## src/rtl/time_set_ctrl_pkg.sv

```systemverilog
// Shared definitions for the clock time-set controller: state/field codes,
// field limits and the per-counter control bundle.
package time_set_ctrl_pkg;

    // State codes double as the display field-select codes.
    typedef enum logic [1:0] {
        RUN     = 2'd0,
        SET_HR  = 2'd1,
        SET_MIN = 2'd2,
        SET_SEG = 2'd3
    } state_t;

    localparam logic [5:0] SEG_MAX = 6'd59;
    localparam logic [5:0] MIN_MAX = 6'd59;
    localparam logic [4:0] HR_MAX  = 5'd23;

    typedef struct packed {
        logic en;
        logic up;
        logic down;
    } ctl_t;

    localparam ctl_t CTL_IDLE = '{en: 1'b0, up: 1'b0, down: 1'b0};
    localparam ctl_t CTL_UP   = '{en: 1'b1, up: 1'b1, down: 1'b0};
    localparam ctl_t CTL_DOWN = '{en: 1'b1, up: 1'b0, down: 1'b1};

    function automatic state_t next_field(input state_t s);
        case (s)
            RUN:     return SET_HR;
            SET_HR:  return SET_MIN;
            SET_MIN: return SET_SEG;
            default: return RUN;
        endcase
    endfunction

endpackage

```

## src/rtl/time_set_ctrl_edge_pulse.sv

```systemverilog
// Registered rising-edge detector: one single-cycle pulse per low-to-high
// transition of a debounced level, one cycle after the rise is sampled.
module edge_pulse (
    input  logic clk,
    input  logic rst,
    input  logic level,
    output logic pulse
);

    logic prev;

    // NOTE: non-blocking assignments so prev and pulse both see the old level.
    always_ff @(posedge clk or posedge rst) begin
        if (rst) begin
            prev  <= 1'b0;
            pulse <= 1'b0;
        end else begin
            prev  <= level;
            pulse <= level & ~prev;
        end
    end

endmodule

```

## src/rtl/time_set_ctrl.sv

```systemverilog
// Time-set controller: turns the 1 Hz tick into carry-chained counter enables
// in RUN, and routes up/down buttons to the selected field in the SET states.
// Optional idle auto-return to RUN is built when SET_TIMEOUT_EN is defined.
module time_set_ctrl
    import time_set_ctrl_pkg::*;
#(
    parameter int unsigned BLINK_DIV   = 25000000,
    parameter int unsigned TIMEOUT_CYC = 500000000
) (
    input  logic       clkctl,
    input  logic       resetctl,
    input  logic       tick1hz,
    input  logic       btnmode,
    input  logic       btnup,
    input  logic       btndown,
    input  logic [5:0] qseg,
    input  logic [5:0] qmin,
    input  logic [4:0] qhr,
    output logic       enseg,
    output logic       upseg,
    output logic       downseg,
    output logic       enmin,
    output logic       upmin,
    output logic       downmin,
    output logic       enhr,
    output logic       uphr,
    output logic       downhr,
    output logic [1:0] fieldsel,
    output logic       blink
);

    localparam int unsigned BW = $clog2(BLINK_DIV + 1);

    state_t        state, state_nx;
    ctl_t          seg_nx, min_nx, hr_nx;
    logic          mode_evt, up_evt, down_evt;
    logic          btn_evt, step_up, step_dn, idle_hit;
    logic [BW-1:0] blink_cnt;
    logic          blink_q;

    edge_pulse u_mode (.clk(clkctl), .rst(resetctl), .level(btnmode), .pulse(mode_evt));
    edge_pulse u_up   (.clk(clkctl), .rst(resetctl), .level(btnup),   .pulse(up_evt));
    edge_pulse u_down (.clk(clkctl), .rst(resetctl), .level(btndown), .pulse(down_evt));

    assign btn_evt = mode_evt | up_evt | down_evt;
    assign step_up = up_evt & ~down_evt;
    assign step_dn = down_evt & ~up_evt;

`ifdef SET_TIMEOUT_EN
    localparam int unsigned IW = $clog2(TIMEOUT_CYC + 1);
    logic [IW-1:0] idle_cnt;

    always_ff @(posedge clkctl or posedge resetctl) begin
        if (resetctl)                     idle_cnt <= '0;
        else if (state == RUN || btn_evt) idle_cnt <= '0;
        else                              idle_cnt <= idle_cnt + 1'b1;
    end

    assign idle_hit = (state != RUN) && (idle_cnt == IW'(TIMEOUT_CYC - 1));
`else
    logic unused_timeout;
    assign unused_timeout = (TIMEOUT_CYC != 0);
    assign idle_hit       = 1'b0;
`endif

    // NOTE: every output of this block gets a default first, so no latches.
    always_comb begin
        state_nx = state;
        seg_nx   = CTL_IDLE;
        min_nx   = CTL_IDLE;
        hr_nx    = CTL_IDLE;
        if (state == RUN) begin
            if (tick1hz) begin
                seg_nx = CTL_UP;
                if (qseg == SEG_MAX) begin
                    min_nx = CTL_UP;
                    if (qmin == MIN_MAX) hr_nx = CTL_UP;
                end
            end
            if (mode_evt) state_nx = SET_HR;
        end else if (mode_evt) begin
            state_nx = next_field(state);
        end else if (idle_hit) begin
            state_nx = RUN;
        end else if (step_up) begin
            case (state)
                SET_HR:  hr_nx  = CTL_UP;
                SET_MIN: min_nx = CTL_UP;
                SET_SEG: seg_nx = CTL_UP;
                default: ;
            endcase
        end else if (step_dn) begin
            // Counters cannot load, so decrementing past zero is refused.
            case (state)
                SET_HR:  if (qhr  != '0) hr_nx  = CTL_DOWN;
                SET_MIN: if (qmin != '0) min_nx = CTL_DOWN;
                SET_SEG: if (qseg != '0) seg_nx = CTL_DOWN;
                default: ;
            endcase
        end
    end

    always_ff @(posedge clkctl or posedge resetctl) begin
        if (resetctl) begin
            state                     <= RUN;
            {enseg, upseg, downseg}   <= '0;
            {enmin, upmin, downmin}   <= '0;
            {enhr, uphr, downhr}      <= '0;
            blink_cnt                 <= '0;
            blink_q                   <= 1'b0;
        end else begin
            state                     <= state_nx;
            {enseg, upseg, downseg}   <= seg_nx;
            {enmin, upmin, downmin}   <= min_nx;
            {enhr, uphr, downhr}      <= hr_nx;
            // Any button activity restarts the visible half-period.
            if (state_nx == RUN || btn_evt) begin
                blink_cnt <= '0;
                blink_q   <= 1'b0;
            end else if (blink_cnt == BW'(BLINK_DIV - 1)) begin
                blink_cnt <= '0;
                blink_q   <= ~blink_q;
            end else begin
                blink_cnt <= blink_cnt + 1'b1;
            end
        end
    end

    assign fieldsel = state;
    assign blink    = blink_q;

endmodule
```

## config.mk

```make
export PLATFORM = ihp-sg13g2
export DESIGN_NAME = time_set_ctrl
export DESIGN_NICKNAME = d
export VERILOG_FILES = /design/src/rtl/time_set_ctrl_pkg.sv /design/src/rtl/time_set_ctrl_edge_pulse.sv /design/src/rtl/time_set_ctrl.sv
export SDC_FILE = /design/constraint.sdc
export NUM_CORES = 1
export LEC_CHECK = 0
export ABC_AREA = 0
export BUFFER_PORTS_ARGS = -buffer_cell sg13g2_buf_2
export CAP_MARGIN = 20
export CELL_PAD_IN_SITES_DETAIL_PLACEMENT = 0
export CELL_PAD_IN_SITES_GLOBAL_PLACEMENT = 1
export CORE_UTILIZATION = 35
export DETAILED_ROUTE_END_ITERATION = 16
export PLACE_DENSITY_LB_ADDON = 0.1
export SYNTH_ARGS = -nofsm -noshare
export SYNTH_HDL_FRONTEND = slang
export SYNTH_SLANG_ARGS = --single-unit
```

## constraint.sdc

```tcl
create_clock -name clkctl -period 1.23 [get_ports clkctl]
set_input_delay 0 -clock clkctl [delete_from_list [all_inputs] [get_ports clkctl]]
set_output_delay 0 -clock clkctl [all_outputs]
set_load 0.01 [all_outputs]
```

## ihp-sg13g2_excerpts/config.mk

```make
# Some lines of ihp-sg13g2/config.mk
# A value set with ?= is a default, which the design's own settings replace.
export DONT_USE_CELLS += \
sg13g2_lgcp_1 \
sg13g2_sighold \
sg13g2_slgcp_1 \
sg13g2_dfrbp_2
export IO_PLACER_V ?= Metal2
export IO_PLACER_H ?= Metal3
export CORE_MARGIN ?= 17.5
export PLACE_DENSITY ?= 0.65
export MIN_ROUTING_LAYER    ?= Metal2
export MAX_ROUTING_LAYER    ?= Metal5
```

## ihp-sg13g2_excerpts/tech.lef

```lef
# Some lines of ihp-sg13g2/lef/sg13g2_tech.lef
LAYER Metal1
  TYPE ROUTING ;
  DIRECTION HORIZONTAL ;
  PITCH 0.42 ;
  WIDTH 0.16 ;
END Metal1
LAYER Metal2
  TYPE ROUTING ;
  DIRECTION VERTICAL ;
  PITCH 0.48 ;
  WIDTH 0.20 ;
END Metal2
LAYER Metal3
  TYPE ROUTING ;
  DIRECTION HORIZONTAL ;
  PITCH 0.42 ;
  WIDTH 0.20 ;
END Metal3
LAYER Metal4
  TYPE ROUTING ;
  DIRECTION VERTICAL ;
  PITCH 0.48 ;
  WIDTH 0.20 ;
END Metal4
LAYER Metal5
  TYPE ROUTING ;
  DIRECTION HORIZONTAL ;
  PITCH 0.42 ;
  WIDTH 0.20 ;
END Metal5
# Some lines of ihp-sg13g2/lef/sg13g2_stdcell.lef
SITE CoreSite
  CLASS CORE ;
  SIZE 0.48 BY 3.78 ;
END CoreSite
```

## ihp-sg13g2_excerpts/setRC.tcl

```tcl
# Some lines of ihp-sg13g2/setRC.tcl
# Resistance in kohm and capacitance in pF, per um of wire. Final timing uses extracted values instead.
set_layer_rc -layer Metal2 -resistance 2.53519E-03 -capacitance 1.69121E-04
set_layer_rc -layer Metal3 -resistance 1.54329E-03 -capacitance 1.82832E-04
set_layer_rc -layer Metal4 -resistance 6.31424E-04 -capacitance 1.66454E-04
set_layer_rc -layer Metal5 -resistance 6.84051E-04 -capacitance 8.57431E-05
set_wire_rc -signal -resistance 2.07259E-03 -capacitance 1.73072E-04
set_wire_rc -clock -resistance 2.48603E-03 -capacitance 1.44812E-04
```

## ihp-sg13g2_excerpts/cells.lib

```liberty
/* Parts of the Liberty data used for synthesis and timing (excerpt, values as in the source). It
   holds, for a selection of cell families, the type with the most total area after synthesis (run
   1). Some cells of the worst setup path after synthesis (run 1) are included. Delay tables are
   given for some arcs of that path. Other cells, attributes and tables are omitted. */
/* ihp-sg13g2/lib/sg13g2_stdcell_typ_1p20V_25C.lib */
library (sg13g2_stdcell_typ_1p20V_25C) {
  delay_model : table_lookup;
  capacitive_load_unit (1,pf);
  leakage_power_unit : "1pW";
  time_unit : "1ns";
  voltage_unit : "1V";
  nom_temperature : 25;
  nom_voltage : 1.2;
  operating_conditions (sg13g2_stdcell_typ_1p20V_25C) {
    process : 1;
    temperature : 25;
    voltage : 1.2;
  }
  lu_table_template (TIMING_DELAY_7x7ds1) {
    variable_1 : input_net_transition;
    variable_2 : total_output_net_capacitance;
  }
  cell (sg13g2_buf_4) {
    area : 14.5152;
    pin (X) {
      direction : "output";
      function : "A";
      timing () {
        related_pin : "A";
        timing_sense : positive_unate;
        timing_type : combinational;
        cell_fall (TIMING_DELAY_7x7ds1) {
          index_1 ("0.0186, 0.0966, 0.174, 0.3294, 0.6408, 1.263, 2.5074");
          index_2 ("0.001, 0.0936, 0.156, 0.2592, 0.432, 0.72, 1.2");
          values ( \
            "0.0624446, 0.126646, 0.162059, 0.219971, 0.3164, 0.47678, 0.744084", \
            "0.0998451, 0.165055, 0.200625, 0.258456, 0.354944, 0.515315, 0.782426", \
            "0.124525, 0.191821, 0.227359, 0.285247, 0.381483, 0.541902, 0.809068", \
            "0.159644, 0.231784, 0.267445, 0.325087, 0.421314, 0.581694, 0.848629", \
            "0.206049, 0.287523, 0.324136, 0.381138, 0.476863, 0.636349, 0.903047", \
            "0.260422, 0.356317, 0.393672, 0.451581, 0.546171, 0.704788, 0.970741", \
            "0.316414, 0.433542, 0.476436, 0.536923, 0.632485, 0.792146, 1.05667" \
          );
        }
      }
    }
    pin (A) {
      direction : "input";
      capacitance : 0.00370215;
      rise_capacitance : 0.0038592;
      fall_capacitance : 0.00354511;
    }
  }
  cell (sg13g2_dfrbpq_1) {
    area : 48.9888;
    cell_leakage_power : 510.516;
    pin (Q) {
      direction : "output";
      function : "IQ";
      timing () {
        related_pin : "CLK";
        timing_sense : non_unate;
        timing_type : rising_edge;
        cell_rise (TIMING_DELAY_7x7ds1) {
          index_1 ("0.0186, 0.0966, 0.174, 0.3294, 0.6408, 1.263, 2.5074");
          index_2 ("0.001, 0.0234, 0.039, 0.0648, 0.108, 0.18, 0.3");
          values ( \
            "0.156312, 0.221556, 0.264872, 0.336742, 0.456284, 0.655461, 0.98727", \
            "0.193883, 0.259702, 0.303134, 0.374646, 0.494267, 0.693571, 1.02603", \
            "0.219552, 0.28525, 0.328671, 0.400172, 0.519756, 0.718981, 1.05283", \
            "0.258003, 0.323679, 0.367198, 0.438686, 0.558207, 0.75734, 1.0894", \
            "0.313349, 0.378983, 0.422406, 0.494019, 0.613563, 0.812697, 1.14462", \
            "0.389671, 0.455303, 0.498808, 0.570266, 0.689911, 0.889149, 1.22102", \
            "0.492522, 0.55849, 0.601935, 0.673454, 0.793027, 0.992345, 1.32417" \
          );
        }
      }
    }
    pin (CLK) {
      direction : "input";
      capacitance : 0.00276968;
      rise_capacitance : 0.00296935;
      fall_capacitance : 0.00253673;
    }
    pin (D) {
      direction : "input";
      capacitance : 0.00141962;
      rise_capacitance : 0.00140953;
      fall_capacitance : 0.00142972;
    }
    pin (RESET_B) {
      direction : "input";
      capacitance : 0.00508666;
      rise_capacitance : 0.00509659;
      fall_capacitance : 0.00507838;
    }
    ff (IQ,IQN) {
      clear : "RESET_B'";
      clocked_on : "CLK";
      next_state : "D";
    }
  }
  cell (sg13g2_nand4_1) {
    area : 10.8864;
    cell_leakage_power : 91.5718;
    pin (Y) {
      direction : "output";
      function : "!(A*B*C*D)";
      timing () {
        related_pin : "C";
        timing_sense : negative_unate;
        timing_type : combinational;
        cell_fall (TIMING_DELAY_7x7ds1) {
          index_1 ("0.0186, 0.0966, 0.174, 0.3294, 0.6408, 1.263, 2.5074");
          index_2 ("0.001, 0.0234, 0.039, 0.0648, 0.108, 0.18, 0.3");
          values ( \
            "0.0791897, 0.257114, 0.379621, 0.581898, 0.920276, 1.48483, 2.42468", \
            "0.10484, 0.287102, 0.410026, 0.612881, 0.951772, 1.51633, 2.45636", \
            "0.122763, 0.31317, 0.436788, 0.639716, 0.978718, 1.5433, 2.48382", \
            "0.149237, 0.359991, 0.487556, 0.692292, 1.03187, 1.59691, 2.53813", \
            "0.184844, 0.43981, 0.57861, 0.793643, 1.13878, 1.70466, 2.64554", \
            "0.231357, 0.56474, 0.728882, 0.968928, 1.3381, 1.91894, 2.86522", \
            "0.305536, 0.750595, 0.96008, 1.24848, 1.67121, 2.30329, 3.28792" \
          );
        }
      }
    }
    pin (A) {
      direction : "input";
      capacitance : 0.00287103;
      rise_capacitance : 0.00290247;
      fall_capacitance : 0.00283958;
    }
    pin (B) {
      direction : "input";
      capacitance : 0.00301034;
      rise_capacitance : 0.00310698;
      fall_capacitance : 0.00291369;
    }
    pin (C) {
      direction : "input";
      capacitance : 0.00302907;
      rise_capacitance : 0.00313842;
      fall_capacitance : 0.00291972;
    }
    pin (D) {
      direction : "input";
      capacitance : 0.00299934;
      rise_capacitance : 0.00312127;
      fall_capacitance : 0.00287742;
    }
  }
  cell (sg13g2_nor2_1) {
    area : 7.2576;
    cell_leakage_power : 82.9235;
    pin (Y) {
      direction : "output";
      function : "!(A+B)";
    }
    pin (A) {
      direction : "input";
      capacitance : 0.00304068;
      rise_capacitance : 0.00301218;
      fall_capacitance : 0.00306918;
    }
    pin (B) {
      direction : "input";
      capacitance : 0.00291906;
      rise_capacitance : 0.00299277;
      fall_capacitance : 0.00284534;
    }
  }
  cell (sg13g2_or4_1) {
    area : 14.5152;
    cell_leakage_power : 124.109;
    pin (X) {
      direction : "output";
      function : "(A+B+C+D)";
    }
    pin (A) {
      direction : "input";
      capacitance : 0.00258785;
      rise_capacitance : 0.00260102;
      fall_capacitance : 0.00257468;
    }
    pin (B) {
      direction : "input";
      capacitance : 0.00249715;
      rise_capacitance : 0.00253225;
      fall_capacitance : 0.00246206;
    }
    pin (C) {
      direction : "input";
      capacitance : 0.00246439;
      rise_capacitance : 0.00251537;
      fall_capacitance : 0.00241342;
    }
    pin (D) {
      direction : "input";
      capacitance : 0.00238229;
      rise_capacitance : 0.00248657;
      fall_capacitance : 0.00227801;
    }
  }
  cell (sg13g2_xnor2_1) {
    area : 14.5152;
    cell_leakage_power : 194.767;
    pin (Y) {
      direction : "output";
      function : "!(A^B)";
    }
    pin (A) {
      direction : "input";
      capacitance : 0.00562179;
      rise_capacitance : 0.00565498;
      fall_capacitance : 0.0055886;
    }
    pin (B) {
      direction : "input";
      capacitance : 0.00508831;
      rise_capacitance : 0.00510961;
      fall_capacitance : 0.00506701;
    }
  }
}
```

**Yosys cells after proc, flatten, opt, wreduce, memory -nomap -nowiden**

Cells that the tools add are included.

- Register bits: 43
- Input port bits: 23
- Output and inout bits: 12
- Logic and storage cells: 80

- Add/subtract/negate cells: 1
- Equality and inequality tests: 6
- Mux-type cells: 35
- Bitwise gates (word level): 13
- Reductions and logical operators: 7

Operators with widths:

| operator | number |
|---|---|
| $mux W3 | 27 |
| $mux W25 | 2 |
| $add A25 B1 Y25 const B | 1 |
| $eq A25 B25 Y1 const B | 1 |
| $eq A6 B6 Y1 const B | 2 |
| $reduce_bool A6 Y1 | 2 |
| $mux W2 | 3 |
| $not A1 Y1 | 6 |
| $and A1 B1 Y1 | 5 |
| $reduce_bool A5 Y1 | 1 |
| $eq A2 B2 Y1 const B | 2 |
| $logic_not A2 Y1 | 2 |
| $pmux W2 S2 | 1 |
| $eq A2 B1 Y1 const B | 1 |
| $mux W1 | 2 |
| $or A1 B1 Y1 | 2 |
| $reduce_bool A2 Y1 | 1 |
| $logic_or A1 B1 Y1 | 1 |

**Logic depth before layout (Yosys ltp)**

Gate-level depths: netlist (run 1).

- Depth in word-level cells: 7
- Depth in mapped cells: 7
- Depth with buffers taken out: 4

**Hierarchy**

Synthesis (run 1) repeated with hierarchy kept, for this count alone.

- Cells, all modules: 225
- Area, all modules: 3991.6 um^2

Modules (own cells, without submodules):

| module | times used | cells each | area each (um^2) | seq. area each (um^2) |
|---|---|---|---|---|
| time_set_ctrl | 1 | 213 | 3643.3 | 1812.6 |
| edge_pulse | 3 | 4 | 116.1 | 98.0 |

**Worst setup path after synthesis (run 1)**

OpenSTA, ideal clock, no wires.

- Kind: reg2reg
- Start: reg blink_cnt[6]
- End: reg blink_cnt[22]
- Library setup time: 138 ps
- Arrival time: 996 ps
- Required time: 1092 ps
- Setup slack: 96 ps
- Stages on the path, launching flop included: 8
- Buffers on the path: 3
- Period minus slack after synthesis: 1134 ps
- Cells stage by stage: dfrbpq_1 > nand4_1 > buf_4 > or3_1 > buf_4 > buf_16 > or3_1 > a221oi_1

- Word-level cells in the longest chain between the ends: 3
- Elaborated cells between the ends (all ways): 4
- Classes of those cells: add/sub (1); eq/ne (1); mux (2)

Ends and longest elaborated chain:

| element | line | text |
|---|---|---|
| start: declaration | time_set_ctrl.sv:38 | `logic [BW-1:0] blink_cnt;` |
| start signal: assignment | time_set_ctrl.sv:124 | `blink_cnt <= blink_cnt + 1'b1;` |
| $add A25 B1 Y25 / $eq A25 B25 Y1 (equally long branches) | time_set_ctrl.sv:124, time_set_ctrl.sv:120 |  |
| $mux W25 * | time_set_ctrl.sv:120 | `end else if (blink_cnt == BW'(BLINK_DIV - 1)) begin` |
| $mux W25 * | time_set_ctrl.sv:117 | `if (state_nx == RUN \|\| btn_evt) begin` |

Every way passes the cells marked *; elsewhere a longest branch is shown, timed or not.
A chain may end at the register's enable or synchronous reset.

**Final worst setup path (run 1)**

- Start: reg blink_cnt[1]
- End: reg blink_q (netlist: blink)

- Word-level cells in the longest chain between the ends: 2

Ends and longest elaborated chain:

| element | line | text |
|---|---|---|
| $eq A25 B25 Y1 | time_set_ctrl.sv:120 |  |
| $reduce_bool A2 Y1 (no source line) | n/a |  |
| end signal: assignment | time_set_ctrl.sv:122 | `blink_q <= ~blink_q;` |
| end: declaration | time_set_ctrl.sv:39 | `logic blink_q;` |

Every way passes these cells.

**Cells and area after synthesis (run 1), for the excerpt's cell types**

Instances and area:

| cell | number | total area (um^2) |
|---|---|---|
| dfrbpq_1 | 43 | 2106.5 |
| xnor2_1 | 13 | 188.7 |
| nand4_1 | 13 | 141.5 |
| nor2_1 | 19 | 137.9 |
| or4_1 | 9 | 130.6 |
| buf_4 | 5 | 72.6 |
| other types (26) | 118 | 1246.5 |
| total | 220 | 4024.3 |

**Worst setup path after synthesis (run 1), arc by arc**

OpenSTA, ideal clock, no wires.

- Kind: reg2reg
- Launch clock arrival: 0.0000 ns

Arc by arc:

| cell | timing arc | transitions | input transition (ns) | fanout | load (pF) | arc delay (ns) | arrival at the output (ns) |
|---|---|---|---|---|---|---|---|
| dfrbpq_1 | CLK -> Q | rise -> rise | 0.0000 | 5 | 0.0177 | 0.1960 | 0.1960 |
| nand4_1 | C -> Y | rise -> fall | 0.0814 | 1 | 0.0036 | 0.1204 | 0.3164 |
| buf_4 | A -> X | fall -> fall | 0.0842 | 9 | 0.0284 | 0.1131 | 0.4296 |
| or3_1 | B -> X | fall -> fall | 0.0382 | 1 | 0.0036 | 0.1437 | 0.5732 |
| buf_4 | A -> X | fall -> fall | 0.0384 | 6 | 0.0291 | 0.0915 | 0.6647 |
| buf_16 | A -> X | fall -> fall | 0.0374 | 10 | 0.0330 | 0.0778 | 0.7425 |
| or3_1 | B -> X | fall -> fall | 0.0228 | 1 | 0.0030 | 0.1362 | 0.8787 |
| a221oi_1 | B2 -> Y | fall -> rise | 0.0348 | 1 | 0.0014 | 0.1170 | 0.9957 |

- Arrival time: 0.9957 ns
- Required time: 1.0920 ns
- Setup slack: 0.0963 ns

==> flow_summary.toml, run 1 <==
[floorplan]
taps = 0
start_util_pct = 37.0
die-height_um = 142
core_area_mm2 = 0.0109
num_io_pins = 35
die_w_um = 142
fp.dieArea_mm2 = 0.0202
rows = 27

[logic_synthesis]
synth_cells = 220
ys_seq_elements = 43
yosysWarnings = 1
synth.yosys.seq_area_share_pct = 52.3
ys_types = 32
synth_nets = 243
postSynthAreaPerCell_um2 = 18.3
synth_top_flop_cell = "dfrbpq_1"
synth_area_mm2 = 0.00402

[sta]
finalHoldViolations = 0
drv_slew = 0
tns_ps = 0
drv_fanout = 0
rsz0062_at_grt = "no"
worst_slew_pin_slew_ps = 251
finalSetupViolations = 0
fin_crit_sh_pct = 94.4
clock-skew-final_ps = 7.00
period_minus_slack_ps = 1160
fmax_mhz = 861
relSlewSlack_pct = 90.0

[cts]
postCtsSetupRepairBufs = 0
cts_made_buffers = 9
cts_tree = "built"
clkLatencyLatePin_ps = 230
clkTransAtPathRegs_ps = 40
root_buffer = "buf_4"
cts_sinks = 43
cts.htree.levels = 3
cts_buffer_depth = 2

[run_status]
status = "finished clean"

[power_and_ir_drop]
swShare_pct = 18.4
p_int_uw = 2470
combPwrFrac_pct = 11.6
power.density_mw_per_mm2 = 637
p_leak_uw = 0.401
power.switching_uw = 556
p_seq_share_pct = 68.8
vdd_drop_max_mv = 9.52
p_clk_share_pct = 19.6

[route]
drt_iter0_drc = 116
routed_wl_um = 7260
vias = 1807
drc_errors = 0
viasPerCell = 5.94
wl_metal4_um = 50
dr.pass1.iters = 4
antenna_left = 0
wl_metal3_um = 3340
drt-wirelength-per-cell_um = 23.9
metal2Wirelength_um = 3870

[global_routing]
antenna_found_initial = 0
grtUsageTotal_pct = 5.25
use_metal2_pct = 12.8
grt_util_metal3_pct = 8.65
use_metal4_pct = 0
busiest_layer = "Metal2"
grt_pass1_wl_um = 11900
grt_pass1_vias = 1925
grt-ovfl-total = 0
grt_max_degree = 9

[hold_path]
hp-class = "in -> reg"

[cells_and_area]
top_register = "blink_cnt"
final_util_pct = 43.6
seqCellArea_mm2 = 0.00211
fillers = 681
drive_gt1_share_pct = 19.7
largest_reg_flops = 25
area.growth.synth_to_final_pct = 17.9
layout.nets = 324
multi_input_area_mm2 = 0.00168
diodes = 0

[place]
gp_congestion = 0.455
port_buffers = 34
hpwl_um = 5630

[setup_path]
crit_path_end_kind = "flip-flop"
path_class = "reg -> reg"
path_max_fanout = 7
cp_data_arrival_time_ps = 1270
required_ps = 1340
worstSetupStartpointType = "flip-flop"

[job]
cap_violations = 0
[final timing paths]
| path | startpoint | to | slack, ps | cells after the start |
|---|---|---|---|---|
| hold / removal | qseg[5] | downseg | 50 | 3 |
| setup / recovery | blink_cnt[1] | blink | 70 | 5 |
| min in group asynchronous | resetctl | blink_cnt[9] | 130 | 2 |
| hold reg to reg | u_down.prev | u_down.pulse | 230 | 1 |
| setup reg to reg | blink_cnt[1] | blink | 70 | 5 |
| max in group asynchronous | resetctl | downhr | 740 | 4 |
[cells in the mapped netlist, types with 2 or more instances]
| cell | instances | area (µm²) |
|---|---|---|
| nand4_1 | 13 | 142 |
| a221oi_1 | 7 | 102 |
| buf_1 | 3 | 21.8 |
| nand2b_1 | 5 | 45.4 |
| or3_1 | 5 | 63.5 |
| nor2_1 | 19 | 138 |
| and4_1 | 4 | 58.1 |
| and2_1 | 3 | 27.2 |
| nor3_1 | 14 | 127 |
| nor2b_1 | 5 | 45.4 |
| o21ai_1 | 11 | 99.8 |
| buf_4 | 5 | 72.6 |
| a21oi_1 | 3 | 27.2 |
| xnor2_1 | 13 | 189 |
| or4_1 | 9 | 131 |
| inv_1 | 9 | 49.0 |
| dfrbpq_1 | 43 | 2110 |
| nand2_1 | 14 | 102 |
| nand3_1 | 8 | 72.6 |
| nor4_2 | 2 | 43.5 |
| nor4_1 | 8 | 87.1 |
| buf_8 | 2 | 47.2 |
| xor2_1 | 4 | 58.1 |
| or2_1 | 3 | 27.2 |
[layout by cell type, fill, tap and decap left out, drive strengths merged, types with 7 or more instances in the layout]
master	synthesis	final
nor3	15	15
or4	9	9
dfrbpq	43	43
nor4	10	10
nor2	20	20
buf	11	86
xnor2	13	13
nand3	8	8
nand4	13	13
a221oi	7	7
nand2	14	14
o21ai	11	11
inv	9	14
[cells by family after synthesis]
kind of cell | synth area share [%]
AO/OA/AOI/OAI | 5.95
XOR/XNOR | 6.13
AND/OR/NAND/NOR | 29.3
buffers and inverters | 5.86
flip-flops | 52.3
multiplexers | 0.451
[per-layer routing]
layer   up-vias  share of wire, %
Metal1      995                 -
Metal2      804                53
Metal3        8                46
Metal4        0              0.69
Metal5        -                 0
[critical path, cell delays in order, from the launching register on]
cell and delay, ps:
dfrbpq_1 190, nand4_1 150, buf_1 170, or2_1 150, nor4_1 200, mux2_1 200
[metrics by stage]
| stage | hold WS [ps] | setup WS, ps | instances | total power [µW] | cell area, µm² |
|---|---|---|---|---|---|
| after floorplan | 32.2 | 96.3 | 220 | 2310 | 4020 |
| after global placement | 98.3 | 65.2 | 286 | 2450 | 4520 |
| after detailed placement | 97.2 | 40.1 | 286 | 2450 | 4520 |
| after CTS | 33.0 | 36.0 | 304 | 3060 | 4740 |
| after global routing | 30.6 | 0.505 | 304 | 3160 | 4740 |
| final | 46.7 | 68.7 | 304 | 3020 | 4740 |
[cell type report]
class | instances | share of cell area [%]
sequential | 43 | 44.5
multi-input combinational | 157 | 35.5
timing repair buffer | 81 | 15.7
clock buffer | 9 | 2.75
inverter | 9 | 1.03
clock inverter | 5 | 0.574
[power groups by stage]
stage	Clock, µW	Sequential (µW)	Combinational (µW)
CTS	624	2080	360
detailed placement	0	2100	351
global route	677	2090	393
finish	592	2080	352
global placement	0	2100	350
floorplan	0	2100	205
[repair_timing]
action / 4_1_cts / 5_1_grt
resized for setup: 0 / 2
setup endpoints to repair: 0 / 5
endpoints found under the hold margin: 7 / 0
hold buffers: 4 / 0
No activity file was read; power rests on OpenSTA's default activity.
==> run 2: changes to the inputs <==
--- a/config.mk
+++ b/config.mk
@@ -5,7 +5,7 @@
 export SDC_FILE = /design/constraint.sdc
 export NUM_CORES = 1
 export LEC_CHECK = 0
-export ABC_AREA = 0
+export ABC_AREA = 1
 export BUFFER_PORTS_ARGS = -buffer_cell sg13g2_buf_2
 export CAP_MARGIN = 20
 export CELL_PAD_IN_SITES_DETAIL_PLACEMENT = 0
@@ -13,6 +13,8 @@
 export CORE_UTILIZATION = 35
 export DETAILED_ROUTE_END_ITERATION = 16
 export PLACE_DENSITY_LB_ADDON = 0.1
+export REMOVE_ABC_BUFFERS = 1
 export SYNTH_ARGS = -nofsm -noshare
 export SYNTH_HDL_FRONTEND = slang
+export SYNTH_HIERARCHICAL = 1
 export SYNTH_SLANG_ARGS = --single-unit
==> run 2 against run 1 <==
Against the previous run:
- the run now ends with negative setup slack unresolved
- design area is 3.3% lower
- clock power is 2% higher
- register-to-register slack worse by 200 ps
- non-clock buffer count is 10 higher
- critical path type unchanged
- largest cell class unchanged
- highest routed layer unchanged
==> flow_summary.toml, run 2 <==
[cells_and_area]
mostFrequentLayoutCell = "buf_2"
drive_gt1_share_pct = 28.0
final_cells = 318
layout.nets = 338
final_cell_mix = "buf_2, inv_1, dfrbpq_1"
largest_reg_flops = 25
area.growth.synth_to_final_pct = 31.4
seqCellArea_mm2 = 0.00211
multi_input_area_mm2 = 0.00123
final_util_pct = 47.0
fillers = 600
diodes = 0
top_register = "blink_cnt"

[setup_path]
crit_start = "blink_cnt[2]"
cp_data_arrival_time_ps = 1470
path_max_fanout = 3
crit_path_end_kind = "flip-flop"
worstSetupStartpointType = "flip-flop"
crit_chain = "inv_1 > nor3_2 > nand4_1 > nor3_2 > buf_1 > buf_2 > and2_1 > nand2_2 > buf_2 > nor2_2 > nor2_1 > nor3_1"
reg2reg_depth = 12
critPathMaxStageDelay_ps = 190
crit_family = "simple AND/OR/NAND/NOR gates"
ff2ff_setup_slack_ps = -140
path_class = "reg -> reg"
path_depth = 12
worst-path-buf-inv = 4
r2r-start = "blink_cnt[2]"
worstSetupEndpoint = "blink_cnt[12]"
r2r_end = "blink_cnt[12]"
required_ps = 1330
cpMaxStageDelayCell = "dfrbpq_1"

[floorplan]
num_io_pins = 35
rows = 26
die-height_um = 135
fp.dieArea_mm2 = 0.0182
die_w_um = 135
core_area_mm2 = 0.00977
start_util_pct = 35.7
taps = 0

[logic_synthesis]
synthXorXnorAreaFrac_pct = 0.416
synth_mux_area_share_pct = 0
synth_top_cell_area_share_pct = 60.3
ys_top_cells_by_count = "dfrbpq_1, inv_1, nor2_1"
synth-compound-area-share_pct = 3.22
ys_seq_elements = 43
yosys.area_share.simple_pct = 29.1
synth.largest_area_cell = "dfrbpq_1"
synth_cells = 214
synthTopCellsByArea = "dfrbpq_1, nor3_1, inv_1"
yosysMostFrequentCell = "dfrbpq_1"
postSynthAreaPerCell_um2 = 16.3
synth.yosys.seq_area_share_pct = 60.3
yosysWarnings = 6
synth_top_flop_cell = "dfrbpq_1"
ys_types = 24
synth_comb_area_leader = "simple AND/OR/NAND/NOR gates"
synth_area_mm2 = 0.00349

[cts]
cts.htree.levels = 3
cts_tree = "built"
clkTransAtPathRegs_ps = 40
clkLatencyLatePin_ps = 240
root_buffer = "buf_4"
cts_made_buffers = 9
cts_sinks = 43
cts_buffer_depth = 2

[sta]
relSlewSlack_pct = 92.2
worst_slack_ps = -136
drv_fanout = 0
period_minus_slack_ps = 1370
finalHoldViolations = 0
finalSetupViolations = 14
clock-skew-final_ps = 7.48
drv_slew = 0
fin_crit_sh_pct = 111
hold-worst-slack_ps = 20.4
fmax_mhz = 732
rsz0062_at_grt = "yes"
worst_slew_pin_slew_ps = 197

[place]
place_ws_ps = -162
port_buffers = 34
gp_congestion = 0.496
placed_cells = 288
hpwl_um = 4610

[power_and_ir_drop]
p_seq_share_pct = 68.0
vdd_drop_max_mv = 5.36
combPwrFrac_pct = 12.2
p_int_uw = 2460
swShare_pct = 18.8
p_clk_share_pct = 19.9
power.switching_uw = 569
p_leak_uw = 0.344
power.density_mw_per_mm2 = 661

[route]
routed_wl_um = 6030
antenna_left = 0
vias = 1638
metal2Wirelength_um = 3310
drc_errors = 0
viasPerCell = 5.15
drt_iter0_drc = 59
dr.pass1.iters = 4
wl_metal3_um = 2680
wl_metal4_um = 33
drt-wirelength-per-cell_um = 18.9

[run_status]
violations = "negative setup slack"
status = "finished with violations"

[global_routing]
grt_max_degree = 9
grt_pass1_vias = 1736
antenna_found_initial = 0
grt-ovfl-total = 0
grt_pass1_wl_um = 9780
grtUsageTotal_pct = 5.03

[job]
cap_violations = 0

[hold_path]
hp-class = "in -> reg"
holdPathStages = 4
-- run 2: cell types whose count changed after synthesis, sizes merged, moves of 6 or more --
cell,previous run,this run
nor2,20,29
nor3,15,27
a221oi,7,0
nand2,14,26
or4,9,0
nor4,10,4
nand4,13,6
xnor2,13,0
inv,9,42
o21ai,11,5
buf,11,1
-- run 2: cells by family after synthesis --
group / Yosys count
XOR/XNOR: 1
buffers and inverters: 43
flip-flops: 43
AO/OA/AOI/OAI: 12
AND/OR/NAND/NOR: 115
-- run 2: per-stage QoR --
stage               setup TNS [ps]  power (µW)  area, µm²
finish                       -1440        3030       4590
global route                 -4040        3180       4590
CTS                          -1300        3050       4490
detailed placement           -1370        2430       4100
global placement             -1040        2430       4100
floorplan                    -1130        2250       3480
-- run 2: worst min path at each step --
stage / end / start
after floorplan: u_down/prev / btndown
after global placement: u_mode/prev / btnmode
after detailed placement: u_up/prev / btnup
after CTS: uphr / qmin[4]
after global routing: uphr / qmin[4]
final: upmin / qseg[2]
-- run 2: routing by layer --
layer	vias to the layer above	share of wire, %	track usage (%)
Metal2	707	55	12.2
Metal4	0	0.55	0
Metal3	8	44	8.30
Metal5	-	0	0
Metal1	923	-	-
-- run 2: power by group through the flow --
stage	registers [µW]	logic, µW	clock network (µW)
finish	2060	369	602
global route	2070	416	689
CTS	2060	369	629
detailed placement	2080	348	0
global placement	2080	349	0
floorplan	2100	144	0
-- run 2: cell type report --
cell class | count | area share (%)
Timing Repair Buffer | 91 | 18.6
Clock inverter | 5 | 0.593
Multi-Input combinational cell | 128 | 26.7
Inverter | 42 | 5.22
Clock buffer | 9 | 2.85
Sequential cell | 43 | 46.0
-- run 2: worst min-delay path, stage by stage --
cell and delay, ps:
buf_2 60, nor4_1 40, nand4_1 70, nand2_1 50
-- run 2: repair_timing --
item	in CTS	in global routing
endpoints found under the hold margin	16	0
pin swaps	2	2
setup buffers	3	6
hold buffers	10	0
resized for setup	11	19
endpoints found under the setup margin	14	27
